<file path="config.mk">
export PLATFORM = asap7
export DESIGN_NAME = multi_digit_display_flat
export DESIGN_NICKNAME = d
export VERILOG_FILES = /design/src/rtl/multi_digit_display_if.sv /design/src/rtl/multi_digit_display.sv /design/src/flat_wrapper.sv
export SDC_FILE = /design/constraint.sdc
export NUM_CORES = 1
export LEC_CHECK = 0
export ABC_AREA = 1
export ABC_CLOCK_PERIOD_IN_PS = 467
export BUFFER_PORTS_ARGS = -buffer_cell BUFx4_ASAP7_75t_R
export CORE_MARGIN = 1
export CORE_UTILIZATION = 38
export CORNER = TC
export DETAILED_ROUTE_END_ITERATION = 8
export PLACE_DENSITY_LB_ADDON = 0.15
export SLEW_MARGIN = 10
export SYNTH_ARGS = -nofsm -noshare
export SYNTH_HDL_FRONTEND = slang
export SYNTH_SLANG_ARGS = --single-unit
</file>
<file path="constraint.sdc">
# times in ps, capacitances in fF
create_clock -name clk -period 467 [get_ports clk]
set_input_delay 70.05 -clock clk [delete_from_list [all_inputs] [get_ports clk]]
set_output_delay 70.05 -clock clk [all_outputs]
set_load 10 [all_outputs]
</file>
<file path="src/rtl/multi_digit_display_if.sv">
// ---------------------------------------------------------------------------
// multi_digit_display_if
//   Bundle between display-value logic and the multiplexed seven-segment
//   driver.
//
//   Data towards the driver (master drives, slave samples):
//     value       4*NUM_DIGITS  hex nibbles. Digit i is value[4i+3:4i].
//                               Digit 0 is the rightmost digit.
//     dp          NUM_DIGITS    decimal point per digit
//     blank       NUM_DIGITS    force digit dark
//     blink       NUM_DIGITS    digit dark during the blink-off phase
//     lz_suppress 1             enable leading-zero suppression
//     brightness  BRIGHT_W      duty level. All-ones means full brightness.
//
//   Pin-level outputs of the driver (slave drives, master observes):
//     seg         7             {a,b,c,d,e,f,g}
//     seg_dp      1             decimal-point segment
//     digit_en    NUM_DIGITS    digit enables
//     frame_tick  1             one-cycle pulse at frame start
// ---------------------------------------------------------------------------
interface multi_digit_display_if #(
    parameter int NUM_DIGITS = 8,
    parameter int BRIGHT_W   = 3
);
    logic [4*NUM_DIGITS-1:0] value;
    logic [NUM_DIGITS-1:0]   dp;
    logic [NUM_DIGITS-1:0]   blank;
    logic [NUM_DIGITS-1:0]   blink;
    logic                    lz_suppress;
    logic [BRIGHT_W-1:0]     brightness;

    logic [6:0]              seg;
    logic                    seg_dp;
    logic [NUM_DIGITS-1:0]   digit_en;
    logic                    frame_tick;

    modport master (
        output value, dp, blank, blink, lz_suppress, brightness,
        input  seg, seg_dp, digit_en, frame_tick
    );

    modport slave (
        input  value, dp, blank, blink, lz_suppress, brightness,
        output seg, seg_dp, digit_en, frame_tick
    );
endinterface

</file>
<file path="src/rtl/multi_digit_display.sv">
// ---------------------------------------------------------------------------
// multi_digit_display
//   Parametrised N-digit multiplexed seven-segment driver. It provides:
//     - hex decode
//     - per-digit decimal point, blank and blink
//     - leading-zero suppression
//     - PWM brightness
//   Display inputs are captured into shadow registers once per frame. A value
//   that changes mid-frame therefore never shows partly old and partly new.
//
//   Ports:
//     clk    system clock
//     rst_n  asynchronous active-low reset. Outputs go inactive at once.
//     disp   slave side of multi_digit_display_if (data in, pins out)
// ---------------------------------------------------------------------------
module multi_digit_display #(
    parameter int NUM_DIGITS      = 8,
    parameter int CLK_FREQ        = 50_000_000,
    parameter int REFRESH_HZ      = 100,
    parameter int BRIGHT_W        = 3,
    parameter int BLINK_HZ        = 2,
    parameter int SEG_ACTIVE_HIGH = 1,
    parameter int EN_ACTIVE_LOW   = 1
) (
    input  logic                clk,
    input  logic                rst_n,
    multi_digit_display_if.slave disp
);
    localparam int SCAN_CNT_MAX  = CLK_FREQ / (REFRESH_HZ * NUM_DIGITS);
    localparam int CNT_W         = (SCAN_CNT_MAX > 2) ? $clog2(SCAN_CNT_MAX) : 1;
    localparam int IDX_W         = $clog2(NUM_DIGITS);
    localparam int BLINK_DIV_RAW = REFRESH_HZ / (2 * BLINK_HZ);
    localparam int BLINK_DIV     = (BLINK_DIV_RAW < 1) ? 1 : BLINK_DIV_RAW;
    localparam int BLINK_W       = (BLINK_DIV > 1) ? $clog2(BLINK_DIV) : 1;
    // Holds (bright+1)*SCAN_CNT_MAX without overflow.
    localparam int PROD_W        = BRIGHT_W + CNT_W + 2;

    if (SCAN_CNT_MAX < (1 << BRIGHT_W)) begin : g_bad_scan_cfg
        $error("multi_digit_display: SCAN_CNT_MAX below 2**BRIGHT_W");
    end
    if (NUM_DIGITS < 2 || NUM_DIGITS > 16) begin : g_bad_digit_cfg
        $error("multi_digit_display: NUM_DIGITS must be 2..16");
    end

    function automatic logic [6:0] decode(input logic [3:0] nib);
        logic [6:0] s;
        unique case (nib)
            4'h0: s = 7'b1111110;
            4'h1: s = 7'b0110000;
            4'h2: s = 7'b1101101;
            4'h3: s = 7'b1111001;
            4'h4: s = 7'b0110011;
            4'h5: s = 7'b1011011;
            4'h6: s = 7'b1011111;
            4'h7: s = 7'b1110000;
            4'h8: s = 7'b1111111;
            4'h9: s = 7'b1111011;
            4'hA: s = 7'b1110111;
            4'hB: s = 7'b0011111;
            4'hC: s = 7'b1001110;
            4'hD: s = 7'b0111101;
            4'hE: s = 7'b1001111;
            4'hF: s = 7'b1000111;
        endcase
        return s;
    endfunction

    // ------------------------------------------------------------------
    // State
    // ------------------------------------------------------------------
    logic [CNT_W-1:0]                scan_cnt_q,  scan_cnt_d;
    logic [IDX_W-1:0]                digit_idx_q, digit_idx_d;
    logic [BRIGHT_W-1:0]             bright_q,    bright_d;
    logic [BLINK_W-1:0]              blink_cnt_q, blink_cnt_d;
    logic                            blink_on_q,  blink_on_d;
    logic [NUM_DIGITS-1:0][3:0]      nib_sh_q,    nib_sh_d;
    logic [NUM_DIGITS-1:0]           dp_sh_q,     dp_sh_d;
    logic [NUM_DIGITS-1:0]           blank_sh_q,  blank_sh_d;
    logic [NUM_DIGITS-1:0]           blink_sh_q,  blink_sh_d;
    // Output registers hold the logical (active-high) form of the outputs.
    logic [6:0]                      seg_q,       seg_d;
    logic                            seg_dp_q,    seg_dp_d;
    logic [NUM_DIGITS-1:0]           en_q,        en_d;
    logic                            frame_tick_q, frame_tick_d;

    logic                  scan_wrap;
    logic                  frame_wrap;
    logic [PROD_W-1:0]     on_cycles;
    logic [NUM_DIGITS-1:0] suppress;
    logic                  zero_run;
    logic                  dark;

    assign scan_wrap  = (scan_cnt_q == CNT_W'(SCAN_CNT_MAX - 1));
    assign frame_wrap = scan_wrap && (digit_idx_q == IDX_W'(NUM_DIGITS - 1));
    assign on_cycles  = (PROD_W'({1'b0, bright_q} + 1'b1) * PROD_W'(SCAN_CNT_MAX)) >> BRIGHT_W;

    // Leading-zero suppression. Walk from the most significant digit down.
    // The run of suppressible digits ends at the first non-zero nibble or
    // set decimal point. Digit 0 always stays visible.
    always_comb begin
        // NOTE: zero_run is a loop-carried temporary, so it is assigned with
        // blocking '=' here. State registers use '<=' only, in always_ff.
        zero_run = disp.lz_suppress;
        suppress = '0;
        for (int i = NUM_DIGITS - 1; i >= 0; i--) begin
            zero_run    = zero_run && (nib_sh_q[i] == 4'h0) && !dp_sh_q[i];
            suppress[i] = (i != 0) && zero_run;
        end
    end

    // Next-state and output decisions.
    always_comb begin
        // NOTE: every target gets a default first, so no path leaves one
        // unassigned and no latch is inferred.
        scan_cnt_d   = scan_wrap ? '0 : scan_cnt_q + 1'b1;
        digit_idx_d  = digit_idx_q;
        bright_d     = bright_q;
        blink_cnt_d  = blink_cnt_q;
        blink_on_d   = blink_on_q;
        nib_sh_d     = nib_sh_q;
        dp_sh_d      = dp_sh_q;
        blank_sh_d   = blank_sh_q;
        blink_sh_d   = blink_sh_q;
        frame_tick_d = frame_wrap;

        if (scan_wrap) begin
            digit_idx_d = frame_wrap ? '0 : digit_idx_q + 1'b1;
            bright_d    = disp.brightness;
        end

        if (frame_wrap) begin
            nib_sh_d   = disp.value;
            dp_sh_d    = disp.dp;
            blank_sh_d = disp.blank;
            blink_sh_d = disp.blink;
            if (blink_cnt_q == BLINK_W'(BLINK_DIV - 1)) begin
                blink_cnt_d = '0;
                blink_on_d  = !blink_on_q;
            end else begin
                blink_cnt_d = blink_cnt_q + 1'b1;
            end
        end

        dark = blank_sh_q[digit_idx_q]
            || (blink_sh_q[digit_idx_q] && !blink_on_q)
            || suppress[digit_idx_q]
            || (PROD_W'(scan_cnt_q) >= on_cycles);

        seg_d    = '0;
        seg_dp_d = 1'b0;
        en_d     = '0;
        if (!dark) begin
            seg_d    = decode(nib_sh_q[digit_idx_q]);
            seg_dp_d = dp_sh_q[digit_idx_q];
            en_d     = NUM_DIGITS'(1) << digit_idx_q;
        end
    end

    always_ff @(posedge clk or negedge rst_n) begin
        if (!rst_n) begin
            scan_cnt_q   <= '0;
            digit_idx_q  <= '0;
            bright_q     <= '0;
            blink_cnt_q  <= '0;
            blink_on_q   <= 1'b1;
            // NOTE: the shadow registers are reset as well. The first frame
            // then shows defined zeros instead of power-up garbage.
            nib_sh_q     <= '0;
            dp_sh_q      <= '0;
            blank_sh_q   <= '0;
            blink_sh_q   <= '0;
            seg_q        <= '0;
            seg_dp_q     <= 1'b0;
            en_q         <= '0;
            frame_tick_q <= 1'b0;
        end else begin
            scan_cnt_q   <= scan_cnt_d;
            digit_idx_q  <= digit_idx_d;
            bright_q     <= bright_d;
            blink_cnt_q  <= blink_cnt_d;
            blink_on_q   <= blink_on_d;
            nib_sh_q     <= nib_sh_d;
            dp_sh_q      <= dp_sh_d;
            blank_sh_q   <= blank_sh_d;
            blink_sh_q   <= blink_sh_d;
            seg_q        <= seg_d;
            seg_dp_q     <= seg_dp_d;
            en_q         <= en_d;
            frame_tick_q <= frame_tick_d;
        end
    end

    // Board polarity is a pure inversion after the flops. The reset value of
    // each flop therefore reaches the pins as the inactive level.
    assign disp.seg        = seg_q ^ {7{SEG_ACTIVE_HIGH == 0}};
    assign disp.seg_dp     = seg_dp_q ^ (SEG_ACTIVE_HIGH == 0);
    assign disp.digit_en   = en_q ^ {NUM_DIGITS{EN_ACTIVE_LOW != 0}};
    assign disp.frame_tick = frame_tick_q;

endmodule

</file>
<file path="src/flat_wrapper.sv">
// flat-port wrapper written by rule: the top's interface ports become plain ports
module multi_digit_display_flat 
#(
    parameter int NUM_DIGITS      = 8,
    parameter int CLK_FREQ        = 50_000_000,
    parameter int REFRESH_HZ      = 100,
    parameter int BRIGHT_W        = 3,
    parameter int BLINK_HZ        = 2,
    parameter int SEG_ACTIVE_HIGH = 1,
    parameter int EN_ACTIVE_LOW   = 1
)
  (clk, rst_n, disp_value, disp_dp, disp_blank, disp_blink, disp_lz_suppress, disp_brightness, disp_seg, disp_seg_dp, disp_digit_en, disp_frame_tick);
  multi_digit_display_if #(.NUM_DIGITS(NUM_DIGITS), .BRIGHT_W(BRIGHT_W)) disp_i ();
  input  logic clk;
  input  logic rst_n;
  input wire logic [$bits(disp_i.value)-1:0] disp_value;
  input wire logic [$bits(disp_i.dp)-1:0] disp_dp;
  input wire logic [$bits(disp_i.blank)-1:0] disp_blank;
  input wire logic [$bits(disp_i.blink)-1:0] disp_blink;
  input wire logic [$bits(disp_i.lz_suppress)-1:0] disp_lz_suppress;
  input wire logic [$bits(disp_i.brightness)-1:0] disp_brightness;
  output wire logic [$bits(disp_i.seg)-1:0] disp_seg;
  output wire logic [$bits(disp_i.seg_dp)-1:0] disp_seg_dp;
  output wire logic [$bits(disp_i.digit_en)-1:0] disp_digit_en;
  output wire logic [$bits(disp_i.frame_tick)-1:0] disp_frame_tick;
  assign disp_i.value = disp_value;
  assign disp_i.dp = disp_dp;
  assign disp_i.blank = disp_blank;
  assign disp_i.blink = disp_blink;
  assign disp_i.lz_suppress = disp_lz_suppress;
  assign disp_i.brightness = disp_brightness;
  assign disp_seg = disp_i.seg;
  assign disp_seg_dp = disp_i.seg_dp;
  assign disp_digit_en = disp_i.digit_en;
  assign disp_frame_tick = disp_i.frame_tick;
  multi_digit_display #(.NUM_DIGITS(NUM_DIGITS), .CLK_FREQ(CLK_FREQ), .REFRESH_HZ(REFRESH_HZ), .BRIGHT_W(BRIGHT_W), .BLINK_HZ(BLINK_HZ), .SEG_ACTIVE_HIGH(SEG_ACTIVE_HIGH), .EN_ACTIVE_LOW(EN_ACTIVE_LOW)) u_core (.clk(clk), .rst_n(rst_n), .disp(disp_i));
endmodule
</file>
# Yosys cells after proc, flatten, opt, wreduce, memory -nomap -nowiden
# Memory sizes are Yosys's and may differ from the RTL's.
# Cells that the tools add are included.
[classes]
n_addsub = 4
n_mul = 1
div = 0
magnitude_cmp = 2
eq_ne = 3
n_shift = 1
mux = 16
bitwise_logic = 1
reduce_logical = 35
[op_table]
columns = ["op", "n"]
rows = [
  ["$logic_not A4 Y1", 7],
  ["$mul A21 B14 Y19 const B", 1],
  ["$ge A16 B18 Y1", 1],
  ["$add A16 B1 Y16 const B", 1],
  ["$eq A16 B16 Y1 const B", 1],
  ["$logic_and A1 B1 Y1", 16],
  ["$mux W16", 1],
  ["$bmux W1 S3", 4],
  ["$bmux W4 S3", 1],
  ["$logic_not A1 Y1", 8],
  ["$mux W8", 1],
  ["$not A8 Y8", 1],
  ["$shl A1 B3 Y8 const A", 1],
  ["$mux W7", 1],
  ["$add A5 B1 Y5 const B", 1],
  ["$eq A5 B5 Y1 const B", 1],
  ["$mux W1", 5],
  ["$mux W5", 1],
  ["$add A3 B1 Y4 const B", 1],
  ["$lt A3 B4 Y1 const B", 1],
  ["$mux W4", 1],
  ["$add A3 B1 Y3 const B", 1],
  ["$eq A3 B3 Y1 const B", 1],
  ["$logic_or A1 B1 Y1", 3],
  ["2 further kinds", 2],
]
[word_totals]
register_bits = 101
latch_bits = 0
ram_bits = 0
rom_bits = 112
in_bits = 62
output_inout_bits = 17
memories = 1
[mem_list]
columns = ["name", "depth", "width", "rd", "rd_clocked_by_memory_dff", "wr", "line_no", "source"]
rows = [
  ["(name not given)", 16, 7, 1, 0, 0, "multi_digit_display.sv:47", "unique case (nib)"],
]

# Longest topological paths before layout
# Gate-level depths: netlist (run 1).
[logic_depth]
depth_word = 20
depth_mapped = 13
depth_no_buf = 11

# Worst setup path before layout (run 1)
# OpenSTA, ideal clock, no wires.
[synth_timing]
path_kind = "reg-to-reg"
start = "register u_core.digit_idx_q[1]"
end = "register u_core.seg_q[0], in the netlist u_core.disp.seg[0]"
setup_ps = 20.0
t_arrival_ps = 288.4
slack_ps = 158.6
stages_incl_launch_ff = 13
synth_period_minus_slack_ps = 308.4
path_cell_list = "DFFASRHQNx1 > BUFx12f > INVx5 > NOR2x2 > BUFx6f > AOI22x1 > AOI21x1 > OAI21x1 > NAND3x1 > NOR2x1 > OAI21x1 > BUFx12f > NOR2x2"
[synth_between]
elab_chain_cells = 7
word_cells_on_any_way = 14
cone_classes = "9 x mux; 4 x reduce/logical; 1 x memory"
[synth_lines]
columns = ["item", "line_no", "source"]
rows = [
  ["from (decl)", "multi_digit_display.sv:72", "logic [IDX_W-1:0] digit_idx_q, digit_idx_d;"],
  ["from (signal assigned)", "multi_digit_display.sv:178", "digit_idx_q <= digit_idx_d;"],
  ["parallel branches: the longest is 6 deep, another holds $mem_v2 Z16 W7", "n/a", ""],
  ["$mux W7 *", "multi_digit_display.sv:152", "if (!dark) begin"],
  ["named net u_core.seg_d[0]", "multi_digit_display.sv:81", "logic [6:0] seg_q, seg_d;"],
  ["to (signal assigned)", "multi_digit_display.sv:186", "seg_q <= seg_d;"],
  ["to (decl)", "multi_digit_display.sv:81", ""],
]
# Mark *: on every way through the listed nets, which the timed path passes. The select of a mux whose other input is x is not followed.
# A chain may end at the register's enable or synchronous reset.

# Worst setup path after layout (run 1)
[layout_timing]
start = "register u_core.digit_idx_q[0]"
end = "register u_core.en_q[1]"
[layout_between]
elab_chain_cells = 7
word_cells_on_any_way = 12
cone_classes = "1 x shift; 7 x mux; 4 x reduce/logical"
[layout_lines]
columns = ["item", "line_no", "source"]
rows = [
  ["$bmux W1 S3", "multi_digit_display.sv:145", "|| (blink_sh_q[digit_idx_q] && !blink_on_q)"],
  ["$mux W1 (implied by the code)", "multi_digit_display.sv:145", ""],
  ["$logic_and A1 B1 Y1", "multi_digit_display.sv:145", ""],
  ["$logic_or A1 B1 Y1", "multi_digit_display.sv:145", ""],
  ["$logic_or A1 B1 Y1", "multi_digit_display.sv:146", "|| suppress[digit_idx_q]"],
  ["$logic_or A1 B1 Y1", "multi_digit_display.sv:147", "|| (PROD_W'(scan_cnt_q) >= on_cycles);"],
  ["$mux W8 *", "multi_digit_display.sv:152", ""],
  ["named net u_core.en_d[1]", "multi_digit_display.sv:83", "logic [NUM_DIGITS-1:0] en_q, en_d;"],
  ["to (signal assigned)", "multi_digit_display.sv:188", "en_q <= en_d;"],
  ["to (decl)", "multi_digit_display.sv:83", ""],
]
# Mark *: on every way through the listed nets, which the timed path passes. The rest lies on a longest branch. The select of a mux whose other input is x is not followed.

==> results of run 1 <==
==> sequential cells by signal, summed over array words and instances, names as in the netlist <==
name                    flops
u_core.nib_sh_q            32
u_core.scan_cnt_q          16
u_core.blank_sh_q           8
u_core.blink_sh_q           8
u_core.dp_sh_q              8
u_core.en_q                 8
u_core.disp.seg             7
u_core.blink_cnt_q          5
u_core.bright_q             3
u_core.digit_idx_q          3
u_core.blink_on_q           1
u_core.disp.frame_tick      1
u_core.disp.seg_dp          1
==> power by group <==
| part | leakage (nW) | switching (mW) | internal, mW | total, mW |
|---|---|---|---|---|
| sequential | 14.8 | 0 | 0.144 | 0.144 |
| clock | 2.18 | 0.0962 | 0.0512 | 0.147 |
| combinational | 71.6 | 0.0134 | 0.0123 | 0.0258 |
| total | 88.6 | 0.110 | 0.208 | 0.317 |
==> layer usage <==
layer | routed length [µm] | vias up
M6 | 0 | 0
M2 | 759 | 3428
M1 | - | 2260
M4 | 131 | 52
M3 | 907 | 271
M7 | 0 | -
M5 | 55 | 0
==> final cells by class <==
type	instances	area (µm²)
tie	101	4.42
multi-input combinational	402	42.9
tap	112	3.27
clock buffer	10	1.09
sequential	101	38.3
fill	1208	128
clock inverter	6	0.889
inverter	82	3.95
timing repair buffer	90	9.36
==> through the flow <==
step / std cells / cell area, µm² / setup WS [ps]
detailed placement: 888 / 102 / 62.4
CTS: 904 / 104 / 58.3
finish: 904 / 104 / 57.5
global route: 904 / 104 / 41.1
floorplan: 719 / 94.1 / 159
global placement: 888 / 102 / 67.0
==> cell usage in the layout (no fill, tap or decap), types with 24 or more instances in the layout <==
cell type / n
DFFASRHQNx1: 101
NOR2x1: 89
INVx1: 74
TIEHIx1: 101
AO21x1: 74
OAI21x1: 31
BUFx4: 87
AOI21x1: 25
AOI22x1: 24
NAND2x1: 39
==> kinds of logic after synthesis <==
logic type	share of synthesized area, %
simple gates	23.0
flops	42.7
other cells	0.0487
compound gates	22.5
buf+inv	9.47
xor+xnor	2.32
==> how the worst max path moves through the flow <==
stage,slack (ps),endpoint,startpoint
2_1_floorplan,159,u_core.disp.seg[0],u_core.digit_idx_q[1]
3_3_place_gp,67,u_core.en_q[1],u_core.digit_idx_q[0]
3_5_place_dp,62,u_core.en_q[1],u_core.digit_idx_q[0]
4_1_cts,58,u_core.en_q[1],u_core.digit_idx_q[0]
5_1_grt,41,u_core.en_q[1],u_core.digit_idx_q[0]
6_report,57,u_core.en_q[1],u_core.digit_idx_q[0]
==> worst max-delay path, cell delays in order, from the launching register on <==
cell and delay, ps:
DFFASRHQNx1 99, NOR2x2 59, AND2x2 42, AO21x1 25
NAND3x1 19, NOR2x1 15, NOR2x1 15, OAI21x1 51
BUFx6f 47, NOR2x1 13
==> run_results.csv, run 1 <==
group,metric,value,unit
place,gp_routability_congestion,0.584,
grt,grtUsagem3,14.9,%
grt,overflow,0,
synthesis,ys_types,41,
power_and_ir_drop,power.density,3040,mW/mm²
grt,grt_pass1_wl,2960,µm
grt,m4_usage,2.24,%
clocking,insertion_delay,70,ps
synthesis,synthFlopType,"DFFASRHQNx1",
timing,final-max-slew-violation-count,0,
timing,skew,6.28,ps
place,dpl.hpwl,1440,µm
synthesis,synth_cells,619,
timing,period_share,87.7,%
critical_path,arrival,461,ps
cells_and_area,drive_gt1_share,22.5,%
status,status,"complete, no violations",
critical_path,crit_fanout,14,
clocking,cts_hold_buffers,0,
timing,setup_viol,0,
critical_path,worstPathRequired,518,ps
route,vias,6011,
timing,fmax,2.44,GHz
critical_path,r2r_slack,57,ps
place,portBuffers,78,
floorplanning,die_y,17.4,µm
cells_and_area,nets,849,
synthesis,syn_area_per_cell,0.145,µm²
timing,tightest_slew,183,ps
grt,m2_usage,18.4,%
critical_path,worstSetupEndpointType,"register",
route,finalWirelength,1850,µm
timing,grt_setup_unrepaired,"false",
clocking,clock_path_buffers,2,
grt,grt_usage,7.65,%
critical_path,timing.rr.start,"u_core.digit_idx_q[0]",
clocking,cts-resized-gates,0,
synthesis,synth-seq-cells,101,
route,drt_iter0_markers,122,
critical_path,worstSetupPathType,"register to register",
grt,grt_max_degree,64,
clocking,cts_buffers,9,
synthesis,synthArstFlopShare,100,%
synthesis,yosysSeqAreaShare,42.7,%
cells_and_area,diodes,0,
route,avgViaCountPerCell,6.65,
floorplanning,die_w,17.4,µm
route,post-route-drc-count,0,
grt,busiest_layer,"M2",
route,ant_nets,0,
floorplanning,io_pins,79,
floorplanning,start_util,38.7,%
synthesis,yosys-top-cells-count,"101 x DFFASRHQNx1, 89 x NOR2x1, 74 x AO21x1, 74 x INVx1, 39 x NAND2x1",
synthesis,syn-cell-area,89.8,µm²
route,detail_route.wl_per_cell,2.05,µm
cells_and_area,syn_to_final_growth,16.1,%
timing,fin_setup_tns,0,ps
critical_path,startpoint_type,"register",
timing,max_slew_margin,42.9,%
route,drt_pre_antenna_iters,4,
timing,worst_hold_slack,18.9,ps
clocking,cts_tree,"done",
power_and_ir_drop,ir_worst_vdd,0.00135,V
floorplanning,core,232,µm²
clocking,postCtsSetupRepairBufs,0,
clocking,clkSlewWorstSetupHoldPaths,32,ps
clocking,htree_num_levels,3,
timing,hold_viol_final,0,
clocking,clockRootBuffer,"BUFx4",
power_and_ir_drop,leakagePower,88.6,nW
cells_and_area,final_util,44.9,%
floorplanning,rows,56,
synthesis,yosys-top-cells-area,"DFFASRHQNx1 43%, NOR2x1 8.7%, AO21x1 7.2%, OAI21x1 4.0%, AOI22x1 3.9%",
grt,grt_pass1_vias,5679,
min_path,min_path_type,"input pin to async pin",
power_and_ir_drop,fin_total_pwr,317,µW
floorplanning,dieArea,302,µm²
flow_run,cap_violations,0,
critical_path,reg2regPathDepth,9,
critical_path,reg2reg_to,"u_core.en_q[1]",
synthesis,yosys_warnings,1,
clocking,cts_sinks,101,
synthesis,yosysMostFrequentCell,"DFFASRHQNx1",
timing,layout_min_cycle_time,410,ps
synthesis,yosysTopAreaCell,"DFFASRHQNx1",
synthesis,yosysTopAreaCellShare,42.7,%
(Power assumes the default switching activity.)
==> inputs of run 2 (changes only) <==
--- a/config.mk
+++ b/config.mk
@@ -8,6 +8,8 @@
 export ABC_AREA = 1
 export ABC_CLOCK_PERIOD_IN_PS = 467
 export BUFFER_PORTS_ARGS = -buffer_cell BUFx4_ASAP7_75t_R
+export CAP_MARGIN = 20
+export CORE_ASPECT_RATIO = 0.9
 export CORE_MARGIN = 1
 export CORE_UTILIZATION = 38
 export CORNER = TC
==> run 2 against run 1 <==
  * Register-to-register slack gained 34 ps
  * Worst hold slack gained 5.2 ps
  * Critical path depth shrank 3
  * Critical path type unchanged
  * Highest routed layer unchanged
==> run_results.csv, run 2 (synthesized netlist as in run 1, its figures left out) <==
group,metric,value,unit
status,status,"complete, no violations",
floorplanning,core,231,µm²
cells_and_area,nets,847,
cells_and_area,diodes,0,
cells_and_area,final_cell_mix,"101 x DFFASRHQNx1, 101 x TIEHIx1, 89 x NOR2x1, 87 x BUFx4",
timing,fmax,2.66,GHz
critical_path,worst_path_max_delay_cell,"DFFASRHQNx1",
route,post-route-drc-count,0,
timing,layout_min_cycle_time,375,ps
cells_and_area,largestRegisters,"u_core.nib_sh_q: 32 flops, u_core.scan_cnt_q: 16 flops",
power_and_ir_drop,leakagePower,87.8,nW
power_and_ir_drop,fin_total_pwr,315,µW
cells_and_area,nFillCells,1198,
place,portBuffers,78,
power_and_ir_drop,power.density,3040,mW/mm²
grt,grt_pass1_vias,5616,
clocking,clock_path_buffers,2,
critical_path,worstPathRequired,529,ps
grt,grt_max_degree,87,
timing,max_slew_margin,20.4,%
grt,grt_usage,7.39,%
clocking,cts_buffers,9,
route,vias,5849,
critical_path,crit_chain,"INVx1 -> AND5x2 -> AND3x1 -> BUFx10 -> NOR2x1 -> AO21x1",
clocking,cts_tree,"done",
timing,period_share,80.4,%
cells_and_area,drive_gt1_share,22.3,%
place,gp_routability_congestion,0.575,
clocking,postCtsSetupRepairBufs,0,
cells_and_area,regMostFlops,"u_core.nib_sh_q",
route,avgViaCountPerCell,6.53,
cells_and_area,multiInputGateArea,42.9,µm²
critical_path,worstSetupEndpointType,"register",
floorplanning,dieArea,302,µm²
critical_path,crit_fanout,83,
clocking,cts-resized-gates,0,
route,wl_m4,129,µm
floorplanning,die_y,16.6,µm
critical_path,startpoint_type,"register",
timing,skew,5.15,ps
cells_and_area,syn_to_final_growth,15.3,%
clocking,cts_sinks,101,
place,dpl.hpwl,1360,µm
timing,tightest_slew,255,ps
route,ant_nets,0,
route,drt_pre_antenna_iters,4,
cells_and_area,seq_area,38.3,µm²
grt,grt_pass1_wl,2870,µm
clocking,cts_hold_buffers,0,
floorplanning,rows,53,
floorplanning,start_util,38.9,%
critical_path,max_stage_delay,91,ps
timing,setup_viol,0,
timing,fin_setup_tns,0,ps
flow_run,cap_violations,0,
min_path,min_path_type,"input pin to register",
floorplanning,die_w,18.2,µm
route,finalWirelength,1770,µm
cells_and_area,design_area,103,µm²
critical_path,arrival,438,ps
route,m2Wirelength,755,µm
critical_path,worstSetupPathType,"register to register",
timing,grt_setup_unrepaired,"false",
route,drt_iter0_markers,158,
place,place_area,102,µm²
timing,hold_viol_final,0,
timing,worst_hold_slack,24.2,ps
route,wl_m3,835,µm
clocking,clockRootBuffer,"BUFx4",
timing,final-max-slew-violation-count,0,
route,detail_route.wl_per_cell,1.97,µm
clocking,insertion_delay,68,ps
clocking,clkSlewWorstSetupHoldPaths,31,ps
power_and_ir_drop,ir_worst_vdd,0.00115,V
cells_and_area,largest_reg_flops,32,
floorplanning,io_pins,79,
grt,overflow,0,
clocking,htree_num_levels,3,
[run 2: cell types whose count changed in the layout (fill, tap and decap cells not counted)]
| cell | before | now |
|---|---|---|
| BUFx2 | 0 | 1 |
| INVx5 | 2 | 1 |
| INVx3 | 1 | 2 |
| BUFx3 | 6 | 7 |
| INVx4 | 1 | 2 |
| BUFx10 | 0 | 2 |
| CKINVDCx6p67 | 1 | 0 |
| BUFx6f | 6 | 2 |
| INVx6 | 4 | 2 |
[run 2: path summary, 6_finish.rpt]
check	from	end	slack, ps	cells past startpoint
max in group asynchronous	rst_n	u_core.blink_sh_q[2]	333	2
setup reg to reg	u_core.scan_cnt_q[5]	u_core.nib_sh_q[6]	92	6
setup / recovery	u_core.scan_cnt_q[5]	u_core.nib_sh_q[6]	92	6
hold / removal	disp_value[14]	u_core.nib_sh_q[14]	24	2
min in group asynchronous	rst_n	u_core.blank_sh_q[7]	34	1
hold reg to reg	u_core.blink_cnt_q[4]	u_core.blink_cnt_q[4]	56	1
[run 2: critical path, delay by kind of cell (launching register included)]
family / cells / cell delay (ps)
buffers and inverters: 2 / 74
AO/OA/AOI/OAI: 1 / 27
flip-flops: 1 / 91
AND/OR/NAND/NOR: 3 / 119
[run 2: per-layer routing]
layer | share of wire [%] | vias up | track usage, %
M5 | 2.6 | 0 | 1.65
M4 | 7.3 | 53 | 2.43
M1 | - | 2256 | -
M3 | 47 | 270 | 13.9
M6 | 0 | 0 | 0
M2 | 43 | 3270 | 18.4
M7 | 0 | - | 0
[run 2: area by class of cell]
cell class                      instances  area share, %
Multi-Input combinational cell        402           41.5
Sequential cell                       101           37.0
Timing Repair Buffer                   88           8.76
Tie cell                              101           4.27
Inverter                               82           3.82
Tap cell                              106           2.99
Clock buffer                           12           1.32
Clock inverter                          4          0.352
[run 2: report_power, final]
group	switching, mW	internal, mW	total, mW
Clock	0.0873	0.0575	0.145
Sequential	0	0.144	0.144
Combinational	0.0134	0.0122	0.0256
Total	0.101	0.214	0.315
[run 2: stage by stage]
step	utilization [%]	worst slack [ps]	instances
after detailed placement	44.0	95.4	880
final	44.8	91.6	896
after global placement	44.0	102	880
after CTS	44.8	93.8	896
after floorplan	-	159	719
after global routing	44.8	72.6	896
